$ cat config.mk
export PLATFORM = ihp-sg13g2
export DESIGN_NAME = doctor_allocator_n_flat
export DESIGN_NICKNAME = d
export VERILOG_FILES = /design/src/rtl/doctor_allocator_n_pkg.sv /design/src/rtl/doctor_allocator_n_if.sv /design/src/rtl/doctor_allocator_n_consult_timer.sv /design/src/rtl/doctor_allocator_n.sv /design/src/flat_wrapper.sv
export SDC_FILE = /design/constraint.sdc
export NUM_CORES = 1
export LEC_CHECK = 0
export ABC_AREA = 1
export CAP_MARGIN = 20
export CELL_PAD_IN_SITES_DETAIL_PLACEMENT = 0
export CELL_PAD_IN_SITES_GLOBAL_PLACEMENT = 1
export CORE_ASPECT_RATIO = 0.8
export CORE_MARGIN = 17
export CORE_UTILIZATION = 49
export DETAILED_ROUTE_END_ITERATION = 7
export DONT_BUFFER_PORTS = 1
export GPL_ROUTABILITY_DRIVEN = 0
export HOLD_SLACK_MARGIN = 0.1
export PLACE_DENSITY_LB_ADDON = 0.1
export SLEW_MARGIN = 15
export SYNTH_ARGS = -nofsm -noshare
export SYNTH_HDL_FRONTEND = slang
export SYNTH_HIERARCHICAL = 1
export SYNTH_SLANG_ARGS = --single-unit
$ cat constraint.sdc
create_clock -name clk -period 1.8 [get_ports clk]
set_input_delay 0.18 -clock clk [delete_from_list [all_inputs] [get_ports clk]]
set_output_delay 0.18 -clock clk [all_outputs]
set_load 0.01 [all_outputs]
$ cat src/rtl/doctor_allocator_n_pkg.sv
`default_nettype none
// ============================================================================
//  Module   : doctor_allocator_n_pkg
//  Purpose  : Shared query and response encodings for the reception-desk
//             doctor allocator.
//  Revision : 1.0  initial release
// ============================================================================
package doctor_allocator_n_pkg;

   // Query codes on i_query; any code with bit 1 set is reserved and ignored.
   localparam logic [1:0] Q_GENERAL   = 2'b00;
   localparam logic [1:0] Q_EMERGENCY = 2'b01;

   // Response codes on o_resp_code.
   localparam logic [1:0] R_NONE      = 2'b00;
   localparam logic [1:0] R_ALLOT     = 2'b01;
   localparam logic [1:0] R_WAIT      = 2'b10;
   localparam logic [1:0] R_REJECT    = 2'b11;

endpackage
`default_nettype wire

$ cat src/rtl/doctor_allocator_n_if.sv
`default_nettype none
// ============================================================================
//  Module   : doctor_allocator_n_if
//  Purpose  : Bundles the front-desk query strobe with the response, call,
//             busy and queue-occupancy outputs of the allocator.
//  Ports    : i_start/i_query        query source -> allocator
//             o_resp_*               response to a sampled query
//             o_call_*               queued patient called to a doctor
//             o_busy, o_queue_count  status for the display logic
//  Modports : master = query source / display side, slave = allocator
//  Revision : 1.0  initial release
// ============================================================================
interface doctor_allocator_n_if #(
   parameter int N_DOCTORS   = 2,
   parameter int QUEUE_DEPTH = 4,
   parameter int TICKET_W    = 4
);
   localparam int DOC_W = (N_DOCTORS > 1) ? $clog2(N_DOCTORS) : 1;
   localparam int CNT_W = $clog2(QUEUE_DEPTH + 1);

   logic                 i_start;
   logic [1:0]           i_query;
   logic                 o_resp_valid;
   logic [1:0]           o_resp_code;
   logic [DOC_W-1:0]     o_resp_doctor;
   logic [TICKET_W-1:0]  o_resp_ticket;
   logic                 o_call_valid;
   logic [DOC_W-1:0]     o_call_doctor;
   logic [TICKET_W-1:0]  o_call_ticket;
   logic [N_DOCTORS-1:0] o_busy;
   logic [CNT_W-1:0]     o_queue_count;

   modport master (
      output i_start, i_query,
      input  o_resp_valid, o_resp_code, o_resp_doctor, o_resp_ticket,
      input  o_call_valid, o_call_doctor, o_call_ticket, o_busy, o_queue_count
   );

   modport slave (
      input  i_start, i_query,
      output o_resp_valid, o_resp_code, o_resp_doctor, o_resp_ticket,
      output o_call_valid, o_call_doctor, o_call_ticket, o_busy, o_queue_count
   );
endinterface
`default_nettype wire

$ cat src/rtl/doctor_allocator_n_consult_timer.sv
`default_nettype none
// ============================================================================
//  Module   : consult_timer
//  Purpose  : Per-doctor consultation timer. A load starts a countdown of
//             CONSULT_CYCLES; o_busy is high for exactly CONSULT_CYCLES
//             cycles beginning in the cycle after the load edge.
//  Ports    : clk, reset (sync, active-high), i_load, o_busy
//  Revision : 1.0  initial release
// ============================================================================
module consult_timer #(
   parameter int CONSULT_CYCLES = 15
) (
   input  wire logic clk,
   input  wire logic reset,
   input  wire logic i_load,
   output logic      o_busy
);
   localparam int TMR_W = $clog2(CONSULT_CYCLES + 1);

   logic [TMR_W-1:0] r_cnt;
   logic             r_busy;

   // r_busy mirrors (r_cnt != 0) but is kept as its own flop so the
   // output comes straight from a register.
   always_ff @(posedge clk) begin
      if (reset) begin
         r_cnt  <= '0;
         r_busy <= 1'b0;
      end else if (i_load) begin
         r_cnt  <= TMR_W'(CONSULT_CYCLES);
         r_busy <= 1'b1;
      end else if (r_cnt != '0) begin
         r_cnt  <= r_cnt - 1'b1;
         r_busy <= (r_cnt != TMR_W'(1));
      end
   end

   assign o_busy = r_busy;
endmodule
`default_nettype wire

$ cat src/rtl/doctor_allocator_n.sv
`default_nettype none
// ============================================================================
//  Module   : doctor_allocator_n
//  Purpose  : Reception-desk allocator. Each sampled query is allotted to the
//             lowest-index free doctor, queued with a ticket, or rejected.
//             When a doctor frees up the queue head is called automatically;
//             emergencies are inserted at the queue head.
//  Ports    : clk, reset (sync, active-high), bus (slave modport: query in,
//             response/call pulses, busy vector, queue occupancy out)
//  Revision : 1.0  initial release
// ============================================================================
module doctor_allocator_n
   import doctor_allocator_n_pkg::*;
#(
   parameter int N_DOCTORS      = 2,
   parameter int CONSULT_CYCLES = 15,
   parameter int QUEUE_DEPTH    = 4,
   parameter int TICKET_W       = 4
) (
   input wire logic             clk,
   input wire logic             reset,
   doctor_allocator_n_if.slave  bus
);
   localparam int DOC_W = (N_DOCTORS > 1) ? $clog2(N_DOCTORS) : 1;
   localparam int QP_W  = (QUEUE_DEPTH > 1) ? $clog2(QUEUE_DEPTH) : 1;
   localparam int CNT_W = $clog2(QUEUE_DEPTH + 1);

   // Pointer arithmetic wraps explicitly so non-power-of-2 depths work.
   function automatic logic [QP_W-1:0] ptr_inc(input logic [QP_W-1:0] p);
      return (p == QP_W'(QUEUE_DEPTH - 1)) ? '0 : p + 1'b1;
   endfunction

   function automatic logic [QP_W-1:0] ptr_dec(input logic [QP_W-1:0] p);
      return (p == '0) ? QP_W'(QUEUE_DEPTH - 1) : p - 1'b1;
   endfunction

   logic [N_DOCTORS-1:0] w_busy;
   logic [N_DOCTORS-1:0] w_load;

   generate
      for (genvar gi = 0; gi < N_DOCTORS; gi++) begin : g_doc
         consult_timer #(.CONSULT_CYCLES(CONSULT_CYCLES)) u_timer (
            .clk    (clk),
            .reset  (reset),
            .i_load (w_load[gi]),
            .o_busy (w_busy[gi])
         );
      end
   endgenerate

   logic [TICKET_W-1:0] r_q [QUEUE_DEPTH];
   logic [QP_W-1:0]     r_head, r_tail;
   logic [CNT_W-1:0]    r_count;
   logic [TICKET_W-1:0] r_ticket;

   logic                r_resp_valid, r_call_valid;
   logic [1:0]          r_resp_code;
   logic [DOC_W-1:0]    r_resp_doctor, r_call_doctor;
   logic [TICKET_W-1:0] r_resp_ticket, r_call_ticket;

   logic                w_any_free, w_pop, w_query_ok, w_allot, w_push, w_emerg;
   logic [DOC_W-1:0]    w_low_doc;
   logic [CNT_W-1:0]    w_count_post;
   logic [QP_W-1:0]     w_head_post, w_head_next, w_tail_next, w_wr_idx;

   always_comb begin
      w_any_free = 1'b0;
      w_low_doc  = '0;
      // Scan downwards so the last hit is the lowest free index.
      for (int i = N_DOCTORS - 1; i >= 0; i--) begin
         if (!w_busy[i]) begin
            w_any_free = 1'b1;
            w_low_doc  = DOC_W'(i);
         end
      end

      w_pop      = (r_count != '0) && w_any_free;
      w_query_ok = bus.i_start && !bus.i_query[1];
      w_emerg    = bus.i_query[0];
      // Allotment only with an empty queue, so a pop never competes for the
      // same doctor in that cycle.
      w_allot    = w_query_ok && (r_count == '0) && w_any_free;
      // Occupancy is judged after this cycle's pop.
      w_count_post = r_count - CNT_W'(w_pop);
      w_push     = w_query_ok && !w_allot && (w_count_post != CNT_W'(QUEUE_DEPTH));

      w_head_post = w_pop ? ptr_inc(r_head) : r_head;
      w_head_next = w_head_post;
      w_tail_next = r_tail;
      w_wr_idx    = r_tail;
      if (w_push) begin
         if (w_emerg) begin
            w_head_next = ptr_dec(w_head_post);
            w_wr_idx    = w_head_next;
         end else begin
            w_tail_next = ptr_inc(r_tail);
         end
      end

      for (int i = 0; i < N_DOCTORS; i++) begin
         w_load[i] = (w_pop || w_allot) && (w_low_doc == DOC_W'(i));
      end
   end

   always_ff @(posedge clk) begin
      if (reset) begin
         for (int i = 0; i < QUEUE_DEPTH; i++) r_q[i] <= '0;
         r_head        <= '0;
         r_tail        <= '0;
         r_count       <= '0;
         r_ticket      <= '0;
         r_resp_valid  <= 1'b0;
         r_resp_code   <= R_NONE;
         r_resp_doctor <= '0;
         r_resp_ticket <= '0;
         r_call_valid  <= 1'b0;
         r_call_doctor <= '0;
         r_call_ticket <= '0;
      end else begin
         r_resp_valid  <= w_query_ok;
         r_resp_code   <= w_allot ? R_ALLOT : w_push ? R_WAIT :
                          w_query_ok ? R_REJECT : R_NONE;
         r_resp_doctor <= w_allot ? w_low_doc : '0;
         r_resp_ticket <= (w_allot || w_push) ? r_ticket : '0;

         r_call_valid  <= w_pop;
         r_call_doctor <= w_pop ? w_low_doc : '0;
         r_call_ticket <= w_pop ? r_q[r_head] : '0;

         if (w_allot || w_push) r_ticket <= r_ticket + 1'b1;
         if (w_push)            r_q[w_wr_idx] <= r_ticket;
         r_head  <= w_head_next;
         r_tail  <= w_tail_next;
         r_count <= w_count_post + CNT_W'(w_push);
      end
   end

   assign bus.o_resp_valid  = r_resp_valid;
   assign bus.o_resp_code   = r_resp_code;
   assign bus.o_resp_doctor = r_resp_doctor;
   assign bus.o_resp_ticket = r_resp_ticket;
   assign bus.o_call_valid  = r_call_valid;
   assign bus.o_call_doctor = r_call_doctor;
   assign bus.o_call_ticket = r_call_ticket;
   assign bus.o_busy        = w_busy;
   assign bus.o_queue_count = r_count;
endmodule
`default_nettype wire

$ cat src/flat_wrapper.sv
// flat-port wrapper written by rule: the top's interface ports become plain ports
module doctor_allocator_n_flat import doctor_allocator_n_pkg::*;
#(
   parameter int N_DOCTORS      = 2,
   parameter int CONSULT_CYCLES = 15,
   parameter int QUEUE_DEPTH    = 4,
   parameter int TICKET_W       = 4
)
  (clk, reset, bus_i_start, bus_i_query, bus_o_resp_valid, bus_o_resp_code, bus_o_resp_doctor, bus_o_resp_ticket, bus_o_call_valid, bus_o_call_doctor, bus_o_call_ticket, bus_o_busy, bus_o_queue_count);
  doctor_allocator_n_if #(.N_DOCTORS(N_DOCTORS), .QUEUE_DEPTH(QUEUE_DEPTH), .TICKET_W(TICKET_W)) bus_i ();
  input wire logic clk;
  input wire logic reset;
  input wire logic [$bits(bus_i.i_start)-1:0] bus_i_start;
  input wire logic [$bits(bus_i.i_query)-1:0] bus_i_query;
  output wire logic [$bits(bus_i.o_resp_valid)-1:0] bus_o_resp_valid;
  output wire logic [$bits(bus_i.o_resp_code)-1:0] bus_o_resp_code;
  output wire logic [$bits(bus_i.o_resp_doctor)-1:0] bus_o_resp_doctor;
  output wire logic [$bits(bus_i.o_resp_ticket)-1:0] bus_o_resp_ticket;
  output wire logic [$bits(bus_i.o_call_valid)-1:0] bus_o_call_valid;
  output wire logic [$bits(bus_i.o_call_doctor)-1:0] bus_o_call_doctor;
  output wire logic [$bits(bus_i.o_call_ticket)-1:0] bus_o_call_ticket;
  output wire logic [$bits(bus_i.o_busy)-1:0] bus_o_busy;
  output wire logic [$bits(bus_i.o_queue_count)-1:0] bus_o_queue_count;
  assign bus_i.i_start = bus_i_start;
  assign bus_i.i_query = bus_i_query;
  assign bus_o_resp_valid = bus_i.o_resp_valid;
  assign bus_o_resp_code = bus_i.o_resp_code;
  assign bus_o_resp_doctor = bus_i.o_resp_doctor;
  assign bus_o_resp_ticket = bus_i.o_resp_ticket;
  assign bus_o_call_valid = bus_i.o_call_valid;
  assign bus_o_call_doctor = bus_i.o_call_doctor;
  assign bus_o_call_ticket = bus_i.o_call_ticket;
  assign bus_o_busy = bus_i.o_busy;
  assign bus_o_queue_count = bus_i.o_queue_count;
  doctor_allocator_n #(.N_DOCTORS(N_DOCTORS), .CONSULT_CYCLES(CONSULT_CYCLES), .QUEUE_DEPTH(QUEUE_DEPTH), .TICKET_W(TICKET_W)) u_core (.clk(clk), .reset(reset), .bus(bus_i));
endmodule
==> impl_metrics.yaml, run 1 <==
placed_design:
  pre_cts_ws_ps: 178
  portBuffers: 0
  post_dp_cell_area_sq_um: 4800
  placed_cells: 338
  place_hpwl_um: 5220
floorplanning:
  io_pins: 24
  core_sq_um: 8820
  start_util_pct: 50.5
  tap_cells: 0
  die_w_um: 141
  dieArea_sq_um: 16800
  die_h_um: 119
  num_rows: 22
cells_and_area:
  area_growth_pct: 13.8
  drive_above_1_share_pct: 9.94
  fin_nets: 364
  layout_common_cells: "nand2_1, tiehi, dfrbpq_1, nor2_1, inv_1"
  final_cells: 362
  antenna_cells: 0
  final_common_cell: "nand2_1"
  fin_area_sq_um: 5070
timing:
  period_share_pct: 92.2
  worst_slack_ps: 140
  drv_fanout: 0
  setup_violations: 0
  hold_ws_ps: 147
  worst_slew_pin_slew_ps: 224
  hold_viol: 0
  slew_headroom_pct: 91.1
  fin_worst_skew_ps: 8.99
  fmax_mhz: 602
  maxSlewViolCount: 0
  fin_crit_ps: 1660
synth:
  synthDistinctLibCells: 22
  syn-cell-area_sq_um: 4460
  synthCells: 290
  ys_ff_latch: 51
  syn-mean-instance-area_sq_um: 15.4
  yosysWarnings: 6
  ys_seq_area_share_pct: 56.1
flow_run:
  maxCapViolCount: 0
global_route:
  grt_max_degree: 16
  grt_pass1_wl_um: 11200
  antenna_found_initial: 0
  grt_util_all_layers_pct: 6.07
  grt_pass1_vias: 1929
  gr-total-overflow: 0
clock_network:
  clkTransAtPathRegs_ps: 50
  htreeDepth: 3
  cts_buffer_depth: 2
  cts-root-buf: "buf_4"
  cts_tree: "done"
  numCtsBuffers: 9
  clk_latency_ps: 240
  cts.sinks: 51
setup_path:
  required_ps: 1920
  crit_path_start_kind: "flop"
  crit_arrival_ps: 1780
  end_kind: "flop"
  path_max_fanout: 5
  path_class: "reg -> reg"
drt:
  ant_nets: 0
  drtPass1Iterations: 4
  drc_errors: 0
  vias: 1889
  drt_iter0_markers: 84
  via_per_inst: 5.22
  post_drt_wl_per_cell_um: 18.9
  finalWirelength_um: 6850
pwr:
  leakagePower_nw: 249
  power_density_nw_per_um2: 559
  vdd_ir_drop_max_v: 0.00401
outcome:
  outcome: "finished clean"
min_path:
  hold_class: "in -> reg"
==> final cells by class <==
| type | instances | area (sq um) |
|---|---|---|
| clock inverters | 5 | 27.2 |
| flip-flops and latches | 51 | 2500 |
| multi-input cells | 200 | 1730 |
| fillers | 499 | 3750 |
| tie cells | 51 | 370 |
| inverters | 33 | 189 |
| clock buffers | 9 | 131 |
| repair buffers | 13 | 131 |
==> synthesized netlist by cell type <==
library cell,instances,area (sq um)
a21oi_1,16,145
nor2_2,9,98.0
inv_4,1,10.9
nand2b_2,2,29.0
nor2b_2,2,25.4
o21ai_1,8,72.6
tiehi,3,21.8
dfrbpq_1,51,2500
and2_1,1,9.07
nor2b_1,6,54.4
nand3_1,31,281
xnor2_1,3,43.5
buf_1,3,21.8
inv_1,30,163
nand2_1,54,392
nor2_1,37,269
nor3_1,8,72.6
xor2_1,1,14.5
nand2_2,10,109
nand4_1,1,10.9
nand2b_1,11,99.8
inv_2,2,14.5
==> worst paths after layout <==
kind                                    start                   endpoint  slack [ps]  depth (start not counted)
setup / recovery  u_core/bus.o_queue_count[2]           u_core/r_q[0][2]         140                         12
hold / removal                    bus_i_start  u_core/bus.o_resp_code[0]         150                          3
setup reg to reg  u_core/bus.o_queue_count[2]           u_core/r_q[0][2]         140                         12
hold reg to reg              u_core/r_q[0][1]           u_core/r_q[0][1]         290                          2
==> layer usage <==
metal | vias to the layer above | global-route usage [%] | wire, um
Metal5 | - | 0 | 13
Metal4 | 7 | 0 | 135
Metal3 | 43 | 11.4 | 3490
Metal2 | 790 | 13.0 | 3210
Metal1 | 1049 | - | -
==> critical path: stages (launching register included) <==
cell	delay [ps]
dfrbpq_1	230
inv_1	80
nand2_1	40
nand3_1	160
nand3_1	130
nand3_1	180
nor2_2	140
nand2_1	80
nor2b_1	130
nand2_2	150
inv_2	70
nand2_1	90
nand2_1	50
==> report_power, final <==
| group | switching, W | total (W) | internal [W] |
|---|---|---|---|
| combinational | 0.000356 | 0.000571 | 0.000215 |
| sequential | 0.0000933 | 0.00181 | 0.00172 |
| clock | 0.000257 | 0.000450 | 0.000193 |
| total | 0.000706 | 0.00284 | 0.00213 |
==> sequential cells by signal (all words and copies together) (netlist names), 2 cells and up <==
name / count
u_core/bus.o_call_ticket: 4
u_core/r_tail: 2
u_core/bus.o_resp_ticket: 4
u_core/bus.o_queue_count: 3
u_core/bus.o_resp_code: 2
u_core/r_q: 16
u_core/g_doc.u_timer/o_busy: 2
u_core/g_doc.u_timer/r_cnt: 8
u_core/r_ticket: 4
u_core/r_head: 2
==> kinds of logic (layout without fill, tap and decap cells) <==
family,count (synthesis),count (layout),synth area share (%)
AOI/OAI and AO/OA,24,24,4.89
DFF,51,51,56.1
other,3,51,0.489
xor gates and xnor gates,4,4,1.30
and+or+nand+nor,172,172,32.5
buffers and inverters,36,60,4.72
==> through the flow <==
| stage | total power, W | setup TNS, ps | util, % |
|---|---|---|---|
| after global routing | 0.00299 | -13.6 | 57.5 |
| after floorplan | 0.00227 | 0 | - |
| after detailed placement | 0.00239 | 0 | 54.5 |
| after global placement | 0.00240 | 0 | 54.5 |
| final | 0.00284 | 0 | 57.5 |
| after CTS | 0.00284 | 0 | 56.8 |
==> timing repair <==
item,4_1_cts,5_1_grt
gates resized for setup,0,1
setup endpoints to repair,0,15
endpoints found under the hold margin,19,1
setup buffers,0,4
hold buffers,3,1
No activity file was read; power rests on OpenSTA's default activity.
==> run 2, diff against run 1 <==
Settings changed: CORE_ASPECT_RATIO 0.8 to 1.25, SKIP_CTS_REPAIR_TIMING from default to 1.
==> run 2 against run 1 <==
  * The flow now finishes with violations (max-fanout violations)
  * Non-clock buffer count is 2 lower
  * Clock-buffer cell count stayed put
  * Via count is 1.5% lower
  * Combinational power is 4.0% higher
  * Clock skew is 3.6 ps lower
  * Highest routed layer is now Metal4
==> impl_metrics.yaml, run 2 (synthesis gave the netlist of run 1 again) <==
timing:
  slew_headroom_pct: 87.9
  hold_viol: 0
  grt_setup_unrepaired: "no"
  setup_violations: 0
  worst_slew_pin_slew_ps: 303
  fin_worst_skew_ps: 5.43
  tns_ps: 0
  fmax_mhz: 629
  fin_crit_ps: 1590
  hold_ws_ps: 154
  drv_fanout: 1
  maxSlewViolCount: 0
  period_share_pct: 88.3
global_route:
  grt_util_all_layers_pct: 6.13
  grt_max_degree: 18
  gr-total-overflow: 0
  antenna_found_initial: 0
  grt_pass1_wl_um: 11200
  grt_pass1_vias: 1839
cells_and_area:
  antenna_cells: 0
  top_regs: "u_core/r_q (16), u_core/g_doc.u_timer/r_cnt (8)"
  layout_common_cells: "nand2_1, dfrbpq_1, tiehi, nor2_1, inv_1"
  utilization_pct: 58.4
  fin_nets: 362
  drive_above_1_share_pct: 10.3
  area_growth_pct: 13.6
  top_register: "u_core/r_q"
  fillers: 500
  final_common_cell: "nand2_1"
  largest_register_ffs: 16
floorplanning:
  die_w_um: 119
  dieArea_sq_um: 16800
  num_rows: 27
  core_sq_um: 8670
  start_util_pct: 51.4
  tap_cells: 0
  io_pins: 24
  die_h_um: 141
min_path:
  hold_class: "in -> reg"
  hp-start: "reset"
drt:
  via_per_inst: 5.17
  drtPass1Iterations: 4
  ant_nets: 0
  drt_iter0_markers: 71
  finalWirelength_um: 7040
  drc_errors: 0
  post_drt_wl_per_cell_um: 19.6
  vias: 1860
placed_design:
  place_hpwl_um: 5550
  portBuffers: 0
clock_network:
  cts_buffer_depth: 2
  cts.sinks: 51
  htreeDepth: 3
  cts_tree: "done"
  clk_latency_ps: 240
  cts-root-buf: "buf_4"
  clkTransAtPathRegs_ps: 50
  numCtsBuffers: 9
setup_path:
  slowest_delay_ps: 270
  path_max_fanout: 5
  crit_arrival_ps: 1710
  crit-reg2reg-launch: "u_core/bus.o_queue_count[1]"
  path_class: "reg -> reg"
  crit_slowest_cell: "dfrbpq_1"
  crit_chain: "inv_4, nand2_1, nand3_1, nand3_1, nand3_1, buf_4, nor2b_1, nand2_2, nand3_1, buf_4, nand3_1, nand2_1, nand2_1"
  cp_common_cell: "nand3_1"
  end_kind: "flop"
  cp_num_buf_inv: 3
  crit_family: "simple AND/OR/NAND/NOR gates"
  required_ps: 1920
  crit_path_start: "u_core/bus.o_queue_count[1]"
  crit_path_start_kind: "flop"
pwr:
  vdd_ir_drop_max_v: 0.00480
  power_density_nw_per_um2: 561
  combinationalPowerShare_pct: 20.9
  p_int_w: 0.00213
  p_total_w: 0.00284
  leakagePower_nw: 237
  power.switching_w: 0.000703
  switching_share_pct: 24.8
  pwr-share-seq_pct: 63.6
  clkPwrFrac_pct: 15.4
flow_run:
  maxCapViolCount: 0
outcome:
  outcome: "complete, but fails checks"
  violations: "max-fanout violations"
[run 2: worst reg2reg max path, stage by stage (launching register included)]
cell and delay, ps:
dfrbpq_1 270, inv_4 50, nand2_1 40, nand3_1 110, nand3_1 110, nand3_1 110
buf_4 100, nor2b_1 110, nand2_2 90, nand3_1 90, buf_4 120, nand3_1 160
nand2_1 70, nand2_1 50
[run 2: path summary, 6_finish.rpt]
check	endpoint	slack, ps	cells past startpoint
min	u_core/r_ticket[0]	150	3
min reg2reg	u_core/r_q[2][1]	300	2
max	u_core/r_q[3][2]	210	13
max reg2reg	u_core/r_q[3][2]	210	13
[run 2: power by group through the flow]
stage | sequential, W | combinational [W] | clock, W
floorplan | 0.00181 | 0.000461 | 0
global placement | 0.00183 | 0.000574 | 0
detailed placement | 0.00183 | 0.000569 | 0
CTS | 0.00181 | 0.000572 | 0.000456
global route | 0.00182 | 0.000681 | 0.000500
finish | 0.00181 | 0.000594 | 0.000438
[run 2: per-layer routing]
metal   track usage [%]  wire length, um
Metal4                0               32
Metal5                0                0
Metal3             7.93             2520
Metal2             17.7             4490
[run 2: through the flow]
stage / instance area [sq um] / std cells / setup WS, ps
after detailed placement: 4810 / 339 / 190
final: 5060 / 360 / 211
after global routing: 5060 / 360 / 41.8
after CTS: 4970 / 353 / 168
after global placement: 4810 / 339 / 209
after floorplan: 4800 / 338 / 444
[run 2: layout make-up]
class                           instances  area, sq um  share of cell area (%)
Timing Repair Buffer                   11          122                    2.40
Tie cell                               51          370                    7.31
Sequential cell                        51         2500                    49.4
Multi-Input combinational cell        200         1730                    34.1
Clock inverter                          5         27.2                   0.538
Clock buffer                            9          131                    2.58
Inverter                               33          189                    3.73
==> run 3, diff against run 2 <==
Settings changed: MAX_ROUTING_LAYER from default to Metal4.
==> run 3 against run 2 <==
  * The run still ends with max-fanout violations unresolved
  * Clock skew is essentially flat
  * Worst hold slack lost 4.3 ps
  * Combinational power is essentially flat
  * Worst setup slack gained 8.2 ps
  * Final cell count is the same
  * Via count shrank 0.81%
  * Wire length is essentially flat
  * First-iteration DRC count shrank 8.5%
  * Critical path type unchanged
==> impl_metrics.yaml, run 3 (synthesis gave the netlist of run 1 again) <==
setup_path:
  required_ps: 1920
  crit_path_start: "u_core/bus.o_queue_count[1]"
  end_kind: "flop"
  path_class: "reg -> reg"
  crit-reg2reg-launch: "u_core/bus.o_queue_count[1]"
  rrSetupSlack_ps: 220
  crit_arrival_ps: 1700
  r2r-end: "u_core/r_q[3][2]"
  path_max_fanout: 5
  reg2regPathDepth: 13
  crit_path_start_kind: "flop"
floorplanning:
  die_w_um: 119
  start_util_pct: 51.4
  die_h_um: 141
  io_pins: 24
  core_sq_um: 8670
  dieArea_sq_um: 16800
  tap_cells: 0
  num_rows: 27
timing:
  hold_ws_ps: 150
  tns_ps: 0
  period_share_pct: 87.9
  slew_headroom_pct: 87.7
  worst_slew_pin_slew_ps: 309
  grt_setup_unrepaired: "no"
  hold_viol: 0
  fin_worst_skew_ps: 5.53
  fmax_mhz: 632
  worst_slack_ps: 219
  maxSlewViolCount: 0
  drv_fanout: 1
  setup_violations: 0
  fin_crit_ps: 1580
cells_and_area:
  fillers: 500
  top_register: "u_core/r_q"
  fin_nets: 362
  regArea_sq_um: 2500
  final_cells: 360
  drive_above_1_share_pct: 10.3
  area_growth_pct: 13.6
  top_regs: "u_core/r_q (16), u_core/g_doc.u_timer/r_cnt (8)"
  largest_register_ffs: 16
  layout_common_cells: "nand2_1, dfrbpq_1, tiehi, nor2_1, inv_1"
  multi_input_area_sq_um: 1730
  antenna_cells: 0
  final_common_cell: "nand2_1"
min_path:
  hp-start: "reset"
  holdPathStages: 3
  hold_class: "in -> reg"
  hold_end: "u_core/r_ticket[0]"
global_route:
  grt_pass1_vias: 1851
  grt_max_degree: 18
  grt_pass1_wl_um: 11200
  antenna_found_initial: 0
  grt_util_all_layers_pct: 8.49
  gr-total-overflow: 0
placed_design:
  place_hpwl_um: 5550
  portBuffers: 0
  placed_cells: 339
  pre_cts_ws_ps: 190
clock_network:
  clk_latency_ps: 240
  clkTransAtPathRegs_ps: 50
  cts-root-buf: "buf_4"
  cts_buffer_depth: 2
  htreeDepth: 3
  cts.sinks: 51
  numCtsBuffers: 9
  cts_tree: "done"
drt:
  post_drt_wl_per_cell_um: 19.6
  ant_nets: 0
  drt_iter0_markers: 65
  via_per_inst: 5.13
  drc_errors: 0
  drtPass1Iterations: 4
  finalWirelength_um: 7040
  vias: 1845
flow_run:
  maxCapViolCount: 0
pwr:
  power_density_nw_per_um2: 560
  leakagePower_nw: 237
  p_total_w: 0.00284
  vdd_ir_drop_max_v: 0.00478
outcome:
  violations: "max-fanout violations"
  outcome: "complete, but fails checks"
-- run 3: worst max path at each step --
stage / endpoint / slack, ps / cells after the start
2_1_floorplan: u_core/r_q[3][0] / 440 / 11
3_3_place_gp: u_core/r_q[3][3] / 210 / 11
4_1_cts: u_core/r_q[1][1] / 170 / 11
5_1_grt: u_core/r_q[3][0] / 40 / 13
6_report: u_core/r_q[3][2] / 220 / 13
3_5_place_dp: u_core/r_q[1][2] / 190 / 11
-- run 3: final cells by class --
class | count | area share, %
clock buffers | 9 | 2.58
clock inverters | 5 | 0.538
inverters | 33 | 3.73
multi-input cells | 200 | 34.1
flip-flops and latches | 51 | 49.4
tie cells | 51 | 7.31
repair buffers | 11 | 2.40
-- run 3: power by group --
part / total [W] / internal, W / switching (W)
combinational: 0.000593 / 0.000222 / 0.000371
clock: 0.000436 / 0.000193 / 0.000243
sequential: 0.00181 / 0.00172 / 0.0000861
-- run 3: stage by stage --
stage / instance area [sq um] / util (%)
floorplan: 4800 / -
global placement: 4810 / 55.5
detailed placement: 4810 / 55.5
CTS: 4970 / 57.3
global route: 5060 / 58.4
finish: 5060 / 58.4
-- run 3: critical path: stages (launching register included) --
cell and delay, ps:
dfrbpq_1 270, inv_4 50, nand2_1 40, nand3_1 110, nand3_1 110, nand3_1 110, buf_4 100, nor2b_1 110
nand2_2 90, nand3_1 90, buf_4 120, nand3_1 160, nand2_1 70, nand2_1 50
-- run 3: per-layer routing --
layer	GRT usage (%)	vias to the layer above	wire [um]	share of wire [%]
Metal2	17.7	794	4490	64
Metal3	7.97	8	2540	36
Metal5	-	-	0	0
Metal4	0	0	11	0.16
Metal1	-	1043	-	-
